==> src/rtl/pipeline_hazard_ctrl.sv <==
// Purpose: turns load-use stall, branch/jump kill and global hold requests into pipeline enables, flushes and PC select.
// Latency: enables, flushes and redirect are combinational (same cycle); state, counters and timeout update at the next edge.
// Backpressure: ext_hold freezes every stage and banks kills raised meanwhile; banked kills are applied once after release.
module pipeline_hazard_ctrl #(
  parameter int CNT_W     = 16,
  parameter int MAX_STALL = 8
) (
  input  logic             clk,
  input  logic             reset,
  input  logic             clk_stall,
  input  logic             branch_kill,
  input  logic             jump_kill,
  input  logic             ext_hold,
  output logic             pc_en,
  output logic             if_id_en,
  output logic             id_ex_en,
  output logic             ex_mem_en,
  output logic             mem_wb_en,
  output logic             if_id_flush,
  output logic             id_ex_flush,
  output logic [1:0]       pc_redirect,
  output logic [1:0]       state,
  output logic [CNT_W-1:0] stall_cnt,
  output logic [CNT_W-1:0] flush_cnt,
  output logic             stall_timeout
);

  // consec only needs to reach MAX_STALL; it saturates there.
  localparam int CW = (MAX_STALL < 1) ? 1 : $clog2(MAX_STALL + 1);
  localparam logic [CW-1:0]    CONSEC_MAX = CW'(MAX_STALL);
  localparam logic [CNT_W-1:0] CNT_MAX    = {CNT_W{1'b1}};

  typedef enum logic [1:0] {
    ST_RUN   = 2'd0,
    ST_STALL = 2'd1,
    ST_FLUSH = 2'd2,
    ST_HOLD  = 2'd3
  } action_t;

  action_t       act;
  action_t       state_q;
  logic          pend_branch;
  logic          pend_jump;
  logic [CW-1:0] consec;

  logic eff_branch;
  logic eff_jump;

  assign eff_branch = branch_kill | pend_branch;
  assign eff_jump   = jump_kill | pend_jump;
  assign state      = state_q;

  // Pick this cycle's action by priority and drive the pipeline controls from it.
  always_comb begin
    act         = ST_RUN;
    pc_en       = 1'b1;
    if_id_en    = 1'b1;
    id_ex_en    = 1'b1;
    ex_mem_en   = 1'b1;
    mem_wb_en   = 1'b1;
    if_id_flush = 1'b0;
    id_ex_flush = 1'b0;
    pc_redirect = 2'b00;
    if (reset) begin
      pc_en       = 1'b0;
      if_id_en    = 1'b0;
      id_ex_en    = 1'b0;
      ex_mem_en   = 1'b0;
      mem_wb_en   = 1'b0;
      if_id_flush = 1'b1;
      id_ex_flush = 1'b1;
    end else if (ext_hold) begin
      act       = ST_HOLD;
      pc_en     = 1'b0;
      if_id_en  = 1'b0;
      id_ex_en  = 1'b0;
      ex_mem_en = 1'b0;
      mem_wb_en = 1'b0;
    end else if (eff_branch) begin
      act         = ST_FLUSH;
      if_id_flush = 1'b1;
      id_ex_flush = 1'b1;
      pc_redirect = 2'b10;
    end else if (eff_jump) begin
      act         = ST_FLUSH;
      if_id_flush = 1'b1;
      pc_redirect = 2'b01;
    end else if (!clk_stall) begin
      act         = ST_STALL;
      pc_en       = 1'b0;
      if_id_en    = 1'b0;
      id_ex_flush = 1'b1;
    end
  end

  // Record the applied action, bank kills during hold, and maintain counters and the timeout flag.
  always_ff @(posedge clk) begin
    if (reset) begin
      state_q       <= ST_RUN;
      pend_branch   <= 1'b0;
      pend_jump     <= 1'b0;
      stall_cnt     <= '0;
      flush_cnt     <= '0;
      consec        <= '0;
      stall_timeout <= 1'b0;
    end else begin
      state_q <= act;
      // Any non-hold cycle consumes the banked kills, even if the live input is still high.
      if (act == ST_HOLD) begin
        pend_branch <= pend_branch | branch_kill;
        pend_jump   <= pend_jump | jump_kill;
      end else begin
        pend_branch <= 1'b0;
        pend_jump   <= 1'b0;
      end
      if (act == ST_FLUSH && flush_cnt != CNT_MAX) begin
        flush_cnt <= flush_cnt + 1'b1;
      end
      if (act == ST_STALL) begin
        if (stall_cnt != CNT_MAX) begin
          stall_cnt <= stall_cnt + 1'b1;
        end
        if (consec == CONSEC_MAX) begin
          stall_timeout <= 1'b1;
        end else begin
          consec <= consec + 1'b1;
        end
      end else if (act != ST_HOLD) begin
        consec <= '0;
      end
    end
  end

endmodule

==> config.mk <==
export PLATFORM = ihp-sg13g2
export DESIGN_NAME = pipeline_hazard_ctrl
export DESIGN_NICKNAME = d
export VERILOG_FILES = /design/src/rtl/pipeline_hazard_ctrl.sv
export SDC_FILE = /design/constraint.sdc
export NUM_CORES = 1
export LEC_CHECK = 0
export BUFFER_PORTS_ARGS = -buffer_cell sg13g2_buf_2
export CORE_MARGIN = 20
export CORE_UTILIZATION = 61
export CTS_BUF_LIST = sg13g2_buf_2
export DETAILED_ROUTE_END_ITERATION = 8
export PLACE_DENSITY_LB_ADDON = 0.05
export SLEW_MARGIN = 10
export SYNTH_ARGS = -nofsm -noshare
export SYNTH_HDL_FRONTEND = slang
export SYNTH_SLANG_ARGS = --single-unit
==> constraint.sdc <==
create_clock -name clk -period 3.05 [get_ports clk]
set_clock_uncertainty 0.05 [all_clocks]
set_input_delay 0.305 -clock clk [delete_from_list [all_inputs] [get_ports clk]]
set_output_delay 0.305 -clock clk [all_outputs]
set_load 0.02 [all_outputs]
Word-level counts from Yosys, hierarchy flattened
Cells that the tools add are included.
Storage, ports and cells
  bits in registers: 41
  output and inout bits: 44
  input bits: 6
  logic and storage cells: 55
Operators by class
  reduce and logical (&&, ||, !) cells: 6
  equal/unequal tests: 8
  muxes and demuxes: 28
  add/sub/neg operators: 3
  bitwise logic cells: 3
Operator list (count)
  $add A16 B1 Y16 const B: 2
  $ne A16 B16 Y1 const B: 2
  $mux W1: 18
  $mux W2: 7
  $mux W4: 3
  $reduce_and A2 Y1: 3
  $add A4 B1 Y4 const B: 1
  $eq A2 B2 Y1 const B: 2
  $eq A4 B4 Y1 const B: 1
  $ne A2 B2 Y1 const B: 2
  $eq A2 B1 Y1 const B: 1
  $or A1 B1 Y1: 2
  $reduce_bool A2 Y1: 1
  $reduce_or A2 Y1: 1
  $logic_and A1 B1 Y1: 1
  $not A1 Y1: 1

Depth between registers and ports, before layout
Gate-level depths: netlist (run 1).
  word-level depth: 8
  mapped depth: 7
  depth with buffers taken out: 5

Worst setup path before layout (run 1)
No wires, ideal clock.
  path type: input-to-reg
  start: in reset
  end: reg flush_cnt[10]
  required time: 2.878 ns
  buffers on the path: 2
  cell stages on the path: 7
  data arrival time: 1.110 ns
  library setup time: 0.122 ns
  path slack: 1.768 ns
  cells stage by stage: buf_4 > or2_1 > inv_2 > nand3_1 > buf_4 > nor4_1 > mux2_1
On the way
  longest elaborated chain between the ends: 3
RTL lines
  from (decl): RTL line 9  | input logic reset,
  $mux W2: RTL line 64  | if (reset) begin
  $eq A2 B2 Y1: RTL line 116  | if (act == ST_FLUSH && flush_cnt != CNT_MAX) begin
  $logic_and A1 B1 Y1: RTL line 116
  to (signal assigned): RTL line 117  | flush_cnt <= flush_cnt + 1'b1;
  to (decl): RTL line 24  | output logic [CNT_W-1:0] flush_cnt,
Parallel ways exist; a longest one is shown, timed or not.
A chain may end at the register's enable or synchronous reset.

Worst setup path in the final report (run 1)
  start: reg stall_cnt[4]
  end: reg stall_cnt[0]
On the way
  longest elaborated chain between the ends: 2
RTL lines
  from (decl): RTL line 23  | output logic [CNT_W-1:0] stall_cnt,
  from (signal assigned): RTL line 121  | stall_cnt <= stall_cnt + 1'b1;
  $ne A16 B16 Y1: RTL line 120  | if (stall_cnt != CNT_MAX) begin
  $reduce_and A2 Y1 (no line)
Every way passes these cells.

==> results of run 1 <==
==> layer usage <==
metal | wire length (um) | GRT usage | vias up | part of all wire
Metal1 | - | - | 1155 | -
Metal2 | 4380 | 0.196 | 917 | 0.56
Metal3 | 3290 | 0.108 | 48 | 0.42
Metal4 | 206 | 0.000304 | 0 | 0.026
Metal5 | 0 | 0 | - | 0
==> cells in the final DEF, fill, tap and decap left out <==
cell,instances
a21oi_1,18
a221oi_1,6
a22oi_1,1
and2_1,4
and3_1,4
and4_1,4
buf_1,13
buf_2,58
dfrbpq_1,41
inv_1,22
inv_2,1
mux2_1,12
nand2_1,9
nand2b_1,6
nand3_1,11
nand3b_1,1
nand4_1,13
nor2_1,33
nor2_2,2
nor2b_1,16
nor3_1,18
nor3_2,2
nor4_1,11
nor4_2,3
o21ai_1,12
or2_1,3
or2_2,1
or3_1,3
or4_1,4
tiehi,41
==> logic make-up (layout without fill, tap and decap cells) <==
logic type / after synthesis / after routing / synth area share
buf+inv: 30 / 94 / 0.0551
simple gates: 148 / 148 / 0.337
other cells: 1 / 41 / 0.00170
compound gates: 37 / 37 / 0.0865
flops: 41 / 41 / 0.469
mux: 12 / 12 / 0.0509
==> power breakdown <==
part           internal, uW  switching (uW)
clock network          65.2             120
registers               725            3.01
logic                  13.3            33.7
total                   804             157
==> cell type report <==
class,instances,area [um^2],area share
flip-flops and latches,41,2010,0.395
multi-input cells,197,2030,0.399
clock buffers,9,81.6,0.0161
clock inverters,7,38.1,0.00750
inverters,16,88.9,0.0175
repair buffers,62,539,0.106
tie cells,41,298,0.0586
==> final timing paths <==
kind | start | end | slack (ns)
max | stall_cnt[4]$_SDFFE_PP0P_ | stall_cnt[0]$_SDFFE_PP0P_ | 1.55
min | ext_hold | state[0]$_SDFF_PP0_ | 0.16
max reg2reg | stall_cnt[4]$_SDFFE_PP0P_ | stall_cnt[0]$_SDFFE_PP0P_ | 1.55
min reg2reg | stall_timeout$_SDFFE_PP0P_ | stall_timeout$_SDFFE_PP0P_ | 0.25
==> tightest hold or removal path, cell delays in order <==
cell	delay [ns]
buf_2	0.06
a21oi_1	0.04
nor2_1	0.03
==> through the flow <==
stage	hold WS [ns]	power, uW	area [um^2]
5_1_grt	0.120	995	5080
4_1_cts	0.146	968	5080
3_3_place_gp	0.225	788	4960
6_report	0.159	961	5080
2_1_floorplan	0.272	773	4570
3_5_place_dp	0.235	789	4960
==> flip-flops by register name, summed over array words and instances, names as in the netlist <==
name and flops:
pend_branch 1, state 2, consec 4, pend_jump 1
stall_cnt 16, stall_timeout 1, flush_cnt 16
==> results.txt, run 1 <==
Setup TNS: 0 ns
Tapcell count: 0
Drt via density: 5.68
Synth top cells by count: 41 x dfrbpq_1, 33 x nor2_1, 18 x a21oi_1, 18 x nor3_1, 16 x nor2b_1
Post-layout minimum cycle time: 1.50 ns
Routability congestion estimate: 0.510
Count leader, synth: dfrbpq_1
Syn. warnings: 1
Clk slew on worst S/H paths: 0.07 ns
CP Capture Type: register
GRT overflow: 0
Post-Place Cells: 357
Initial antenna violation count: 0
Synth top area cells: dfrbpq_1 47%, nor2_1 5.6%, mux2_1 5.1%, a21oi_1 3.8%, nor3_1 3.8%
Post-CTS Resized: 0
First-pass GRT wire length: 12.9 mm
Cells on Worst Hold Path: 3
Worst vdd ir: 0.00138 V
Die area: 0.0153 mm^2
Boundary pin count: 50
Arrival time of the worst setup path: 1.58 ns
Power per cell area: 189 mW/mm^2
Rel. slew slack: 0.839
CTS Buf Count: 9
Type of the worst min-delay path: in -> reg
Finish-stage setup viols: 0
Pre-CTS setup slack: 1.49 ns
H-tree depth: 3
Root Driver: buf_2
Ratio of cells with drive above 1 in the final layout: 0.180
Syn Inst Count: 269
Post-synth top area share: 0.469
Area leader, netlist: dfrbpq_1
P_leak: 0.115 uW
Max_cap viols: 0
IO Port Bufs: 49
Post-Syn Area: 0.00428 mm^2
# hold bufs at CTS: 0
Worst Path Class, Setup: reg -> reg
Critical Path RT: 3.13 ns
Crit path max-delay cell type: nor4_2
CP bufs+invs: 1
Post-synth cell types: 32
DRT iter0 DRCs: 144
Nets: 374
Placement row count: 21
Mapped Avg Cell Area: 15.9 um^2
Final non-filler cell total: 373
Initial Util: 0.646
Crit-path cells: nand4_1 > nor4_2 > buf_1 > o21ai_1 > a21oi_1
Seq/Total Area, Yosys: 0.469
Setup Buffers After CTS: 0
Outcome: complete, no violations
DPL Wire Length: 6.29 mm
Worst path depth: 5
Area Overhead vs Synth: 18.7%
Antenna cell count: 0
Core Util, Final: 0.767
Fillers: 322
Clk Latency, worst-skew pair: 0.25 ns
Ys flop type: dfrbpq_1
Clock Sink Count: 41
Max Fanout on Critical Path: 8
Final wirelength: 7.87 mm
Max-fanout violation count: 0
Slew @ Worst Pin: 0.404 ns
RSZ-0062 raised after global routing: no
First-pass DRT Iterations: 4
Die height: 124 um
Total core area: 0.00663 mm^2
WL/cell: 21.1 um
Antenna viol nets, final: 0
Vias in the first global route: 2094
Via Count: 2120
Die X-Extent: 124 um
Slowest stage delay, CP: 0.37 ns
Final Hold Vio Count: 0
Largest net degree at the start of global routing: 9
F_max: 667 MHz
Cell family with most CP delay: simple AND/OR/NAND/NOR gates
CTS tree: built
DRC: 0
Tcrit/Tclk final: 0.492
Flops & latches, synth: 41
Total GRT Usage: 0.0731
Pins Over Slew Limit: 0
Critical path launch point type: register
Reg2Reg Depth: 5
Worst setup margin: 1.55 ns
Longest Clk Path Bufs: 2
Power figures use the tool's default switching activity.
==> run 2, diff against run 1 <==
--- a/config.mk
+++ b/config.mk
@@ -7,7 +7,7 @@
 export LEC_CHECK = 0
 export BUFFER_PORTS_ARGS = -buffer_cell sg13g2_buf_2
 export CORE_MARGIN = 20
-export CORE_UTILIZATION = 61
+export CORE_UTILIZATION = 57
 export CTS_BUF_LIST = sg13g2_buf_2
 export DETAILED_ROUTE_END_ITERATION = 8
 export PLACE_DENSITY_LB_ADDON = 0.05
==> constraint.sdc (replaced) <==
create_clock -name clk -period 1.5 [get_ports clk]
set_clock_uncertainty 0.05 [all_clocks]
set_input_delay 0.15 -clock clk [delete_from_list [all_inputs] [get_ports clk]]
set_output_delay 0.15 -clock clk [all_outputs]
set_load 0.02 [all_outputs]
==> results.txt, run 2 (synthesis gave the netlist of run 1 again) <==
Most frequent cells in the layout: 59 x buf_2, 41 x dfrbpq_1, 41 x tiehi, 33 x nor2_1, 22 x inv_1
Int Power: 1630 uW (+100%)
Power per cell area: 382 mW/mm^2 (+100%)
Antenna cell count: 0 (unchanged)
Initial Util: 0.596 (-0.0499)
Post-layout minimum cycle time: 1.33 ns (-0.169 ns)
Drt via density: 5.69 (about the same)
Clock Sink Count: 41 (unchanged)
Clk slew on worst S/H paths: 0.07 ns (about the same)
WHS Endpoint: pend_jump$_SDFF_PP0_
CTS Buf Count: 9 (unchanged)
Setup TNS: 0 ns (unchanged)
Final Hold Vio Count: 0 (unchanged)
Tcrit/Tclk final: 0.887 (+0.395)
Reg-to-reg endpoint: stall_cnt[3]$_SDFFE_PP0P_
Crit path max-delay cell type: nand4_1
Vias in the first global route: 2109 (+0.72%)
Finish-stage setup viols: 0 (unchanged)
Worst setup margin: 0.169 ns (-1.38 ns)
Tapcell count: 0 (unchanged)
Via Count: 2155 (+1.7%)
Critical path launch point type: register
# hold bufs at CTS: 0 (unchanged)
Cells on Worst Hold Path: 3 (unchanged)
P_leak: 0.145 uW (+26%)
Final wirelength: 7.97 mm (+1.2%)
H-tree depth: 3 (unchanged)
Routability congestion estimate: 0.483 (-5.3%)
Pre-CTS setup slack: 0.180 ns (-1.31 ns)
GRT overflow: 0 (unchanged)
Max-fanout violation count: 0 (unchanged)
Clk Latency, worst-skew pair: 0.26 ns (about the same)
Arrival time of the worst setup path: 1.43 ns (-0.15 ns)
Area Overhead vs Synth: 19.8%
Nets: 380 (+1.6%)
Root Driver: buf_2
Reg2Reg Depth: 5 (unchanged)
Post-CTS Resized: 0 (unchanged)
Setup Buffers After CTS: 0 (unchanged)
Outcome: complete, no violations
Initial antenna violation count: 0 (unchanged)
Slew @ Worst Pin: 0.375 ns (-0.0289 ns)
Antenna viol nets, final: 0 (unchanged)
CTS tree: built
Largest regs: flush_cnt: 16 flops, stall_cnt: 16 flops, consec: 4 flops
Core Util, Final: 0.714 (-0.0529)
Worst vdd ir: 0.00217 V (+57%)
Flop pwr share: 0.756 (-0.002)
F_max: 752 MHz (+13%)
Hold path start: ext_hold
Total GRT Usage: 0.0695 (-0.00358)
DRT iter0 DRCs: 104 (-28%)
First-pass GRT wire length: 12.7 mm (-1.8%)
Type of the worst min-delay path: in -> reg
Rel. slew slack: 0.851 (+0.0115)
First-pass DRT Iterations: 5 (+1)
Die area: 0.0160 mm^2 (+4.7%)
Logic pwr share: 0.049 (about the same)
Worst Path Class, Setup: reg -> reg
IO Port Bufs: 49 (unchanged)
Pins Over Slew Limit: 0 (unchanged)
Leading cell type in the layout, fill and taps excluded: buf_2
Die X-Extent: 127 um (+2.3%)
Critical Path RT: 1.60 ns (-1.53 ns)
DPL Wire Length: 6.39 mm (+1.6%)
Total core area: 0.00719 mm^2 (+8.4%)
Placement row count: 22 (+4.8%)
Switching Share: 0.165 (+0.00161)
WL/cell: 21.0 um (-0.40%)
Ratio of cells with drive above 1 in the final layout: 0.179 (-0.000205)
Max_cap viols: 0 (unchanged)
Largest net degree at the start of global routing: 9 (unchanged)
RR Startpoint: stall_cnt[4]$_SDFFE_PP0P_
Die height: 127 um (+2.3%)
Slowest stage delay, CP: 0.28 ns (-0.09 ns)
CP Capture Type: register
Clock power share: 0.194 (about the same)
Total power: 1960 uW (+100%)
Max Fanout on Critical Path: 8 (unchanged)
Longest Clk Path Bufs: 2 (unchanged)
DRC: 0 (unchanged)
Sw power: 323 uW (+110%)
Crit-path cells: nand4_1 > nor4_2 > buf_1 > nor3_1 > mux2_1
RSZ-0062 raised after global routing: no
R2R Setup Slk: 0.17 ns (-1.38 ns)
Boundary pin count: 50 (unchanged)
## run 2: cell count changes in the layout (fill, tap and decap cells not counted), sizes merged
cell | previous run | this run
buf | 71 | 77
## run 2: layout make-up
type / instances / area (um^2)
inverter: 16 / 88.9
timing repair buffer: 68 / 584
clock buffer: 9 / 81.6
sequential: 41 / 2010
clock inverter: 7 / 38.1
fill: 371 / 2060
tie: 41 / 298
multi-input combinational: 197 / 2030
## run 2: worst max-delay path by stage
stage	depth (start not counted)	end	slack, ns	startpoint
floorplan	4	stall_cnt[10]$_SDFFE_PP0P_	0.25	stall_cnt[3]$_SDFFE_PP0P_
global placement	5	stall_cnt[3]$_SDFFE_PP0P_	0.19	stall_cnt[3]$_SDFFE_PP0P_
detailed placement	5	stall_cnt[3]$_SDFFE_PP0P_	0.18	stall_cnt[4]$_SDFFE_PP0P_
CTS	5	stall_cnt[3]$_SDFFE_PP0P_	0.15	stall_cnt[3]$_SDFFE_PP0P_
global route	5	stall_cnt[3]$_SDFFE_PP0P_	0.05	stall_cnt[3]$_SDFFE_PP0P_
finish	5	stall_cnt[3]$_SDFFE_PP0P_	0.17	stall_cnt[4]$_SDFFE_PP0P_
## run 2: metal layers
metal	vias up	wire, um	global-route usage
Metal2	951	4520	0.190
Metal1	1164	-	-
Metal4	0	154	0.000894
Metal5	-	0	0
Metal3	40	3290	0.0996
## run 2: power by group through the flow
stage / Clock, uW / Sequential [uW] / Combinational [uW]
5_1_grt: 439 / 1480 / 108
3_3_place_gp: 0 / 1510 / 93.2
2_1_floorplan: 0 / 1510 / 59.1
4_1_cts: 397 / 1480 / 95.2
3_5_place_dp: 0 / 1510 / 95.1
6_report: 380 / 1480 / 96.8
## run 2: critical path, delay by kind of cell (launching register included)
family | cells | cell delay (ns)
flops | 1 | 0.25
simple gates | 3 | 0.57
mux | 1 | 0.15
buf+inv | 1 | 0.19
## run 2: stage by stage
step                      cell area (um^2)  hold slack (ns)  cells
after detailed placement              5010            0.247    363
after global routing                  5130           0.0214    379
after global placement                5010            0.248    363
final                                 5130           0.0422    379
after CTS                             5130           0.0266    379
after floorplan                       4570            0.237    309
==> run 3, diff against run 2 <==
--- a/config.mk
+++ b/config.mk
@@ -6,6 +6,7 @@
 export NUM_CORES = 1
 export LEC_CHECK = 0
 export BUFFER_PORTS_ARGS = -buffer_cell sg13g2_buf_2
+export CORE_ASPECT_RATIO = 1.2
 export CORE_MARGIN = 20
 export CORE_UTILIZATION = 57
 export CTS_BUF_LIST = sg13g2_buf_2
==> results.txt, run 3 (synthesis gave the netlist of run 1 again) <==
Fillers: 351 (-5.4%)
Register Area: 0.00201 mm^2 (unchanged)
Core Util, Final: 0.716 (+0.00232)
Pins Over Slew Limit: 0 (unchanged)
Crit path max-delay cell type: dfrbpq_1
P_leak: 0.147 uW (+1.5%)
Die X-Extent: 119 um (-6.0%)
Antenna cell count: 0 (unchanged)
Reg2Reg Depth: 4 (-1)
GRT overflow: 0 (unchanged)
Power per cell area: 383 mW/mm^2 (+0.35%)
Most frequent cells in the layout: 59 x buf_2, 41 x dfrbpq_1, 41 x tiehi, 33 x nor2_1, 22 x inv_1
Initial antenna violation count: 0 (unchanged)
Drt via density: 5.72 (+0.58%)
Slowest stage delay, CP: 0.27 ns (about the same)
CTS Buf Count: 9 (unchanged)
Highest metal used: Metal5
Worst Path Class, Setup: reg -> reg
Setup TNS: 0 ns (unchanged)
Worst vdd ir: 0.00433 V (+100%)
CTS tree: built
Routability congestion estimate: 0.527 (+9.1%)
Post-layout minimum cycle time: 1.35 ns (+0.0224 ns)
RSZ-0062 raised after global routing: no
Int Power: 1630 uW (about the same)
WL/cell: 21.6 um (+2.8%)
Cell family with most CP delay: simple AND/OR/NAND/NOR gates
Max-fanout violation count: 0 (unchanged)
Worst setup margin: 0.147 ns (-0.0224 ns)
DRT iter0 DRCs: 191 (+84%)
Final wirelength: 8.14 mm (+2.2%)
Clk Latency, worst-skew pair: 0.25 ns (about the same)
Clk slew on worst S/H paths: 0.07 ns (about the same)
CP Capture Type: register
Via Count: 2156 (+0.046%)
Largest net degree at the start of global routing: 9 (unchanged)
Max Fanout on Critical Path: 7 (-1)
Antenna viol nets, final: 0 (unchanged)
# hold bufs at CTS: 0 (unchanged)
Logic pwr share: 0.049 (about the same)
Area of the multi-input gates: 0.00203 mm^2 (unchanged)
Wl on Metal2: 4.60 mm (+1.9%)
Placed cell areas: 0.00499 mm^2 (-0.29%)
Clock power share: 0.195 (about the same)
Critical path launch point type: register
Final Instance Area: 0.00511 mm^2 (-0.28%)
Slew @ Worst Pin: 0.370 ns (-0.00463 ns)
Root Driver: buf_2
Switching Share: 0.166 (+0.000920)
First-pass DRT Iterations: 4 (-1)
Leading cell type in the layout, fill and taps excluded: buf_2
Nets: 378 (-0.53%)
DRC: 0 (unchanged)
Initial Util: 0.599 (+0.00363)
Arrival time of the worst setup path: 1.43 ns (about the same)
Routed wl Metal3: 3.29 mm (about the same)
Total GRT Usage: 0.0718 (+0.00224)
Max_cap viols: 0 (unchanged)
Post-CTS Resized: 0 (unchanged)
First-pass GRT wire length: 12.9 mm (+1.5%)
Crit-path cells: or4_1 > nand3_1 > nor4_1 > mux2_1
Total core area: 0.00714 mm^2 (-0.61%)
CP bufs+invs: 0 (-1)
Clock Sink Count: 41 (unchanged)
Worst path depth: 4 (-1)
Largest regs: flush_cnt: 16 flops, stall_cnt: 16 flops, consec: 4 flops
Final Hold Vio Count: 0 (unchanged)
Ratio of cells with drive above 1 in the final layout: 0.180 (+0.000952)
Finish-stage setup viols: 0 (unchanged)
Tcrit/Tclk final: 0.902 (+0.0149)
Sw power: 325 uW (+0.62%)
Rel. slew slack: 0.852 (+0.00185)
Setup Buffers After CTS: 0 (unchanged)
Cells on Worst Hold Path: 3 (unchanged)
Vias in the first global route: 2056 (-2.5%)
Critical Path RT: 1.58 ns (-0.02 ns)
DPL Wire Length: 6.44 mm (+0.80%)
Boundary pin count: 50 (unchanged)
Type of the worst min-delay path: in -> reg
Area Overhead vs Synth: 19.5%
Routed wl Metal4: 244 um (+58%)
Die height: 135 um (+6.5%)
H-tree depth: 3 (unchanged)
Flop pwr share: 0.755 (about the same)
F_max: 739 MHz (-1.7%)
Pre-CTS setup slack: 0.199 ns (+0.0193 ns)
Longest Clk Path Bufs: 2 (unchanged)
Tapcell count: 0 (unchanged)
Outcome: complete, no violations
Total power: 1960 uW (about the same)
IO Port Bufs: 49 (unchanged)
Placement row count: 24 (+9.1%)
Die area: 0.0161 mm^2 (+0.18%)
[run 3: worst min-delay path: cells and delay by family]
| family | cells | cell delay (ns) |
|---|---|---|
| buf+inv | 1 | 0.09 |
| simple gates | 2 | 0.09 |
[run 3: layer usage]
metal	track usage	up-vias
Metal1	-	1165
Metal2	0.199	948
Metal3	0.101	41
Metal4	0.000305	2
Metal5	0	-
[run 3: worst paths after layout]
check	from	to	slack [ns]
setup / recovery	pend_branch$_SDFF_PP0_	flush_cnt[12]$_SDFFE_PP0P_	0.15
hold / removal	ext_hold	pend_jump$_SDFF_PP0_	0.06
setup reg to reg	pend_branch$_SDFF_PP0_	flush_cnt[12]$_SDFFE_PP0P_	0.15
hold reg to reg	stall_timeout$_SDFFE_PP0P_	stall_timeout$_SDFFE_PP0P_	0.25
[run 3: per-stage QoR]
stage	hold WS, ns	instances
6_report	0.0636	377
4_1_cts	0.0467	377
3_5_place_dp	0.229	361
5_1_grt	0.0503	377
3_3_place_gp	0.223	361
2_1_floorplan	0.237	309
[run 3: final cells by class]
| type | instances | area share |
|---|---|---|
| inverters | 16 | 0.0174 |
| tie cells | 41 | 0.0582 |
| flip-flops and latches | 41 | 0.393 |
| multi-input cells | 197 | 0.397 |
| clock inverters | 7 | 0.00745 |
| repair buffers | 66 | 0.111 |
| clock buffers | 9 | 0.0160 |
[run 3: power by group through the flow]
stage               registers (uW)  clock network (uW)  logic, uW
finish                        1480                 383       96.8
global route                  1480                 433        108
CTS                           1480                 395       95.3
detailed placement            1510                   0       95.2
global placement              1510                   0       94.2
floorplan                     1510                   0       59.1
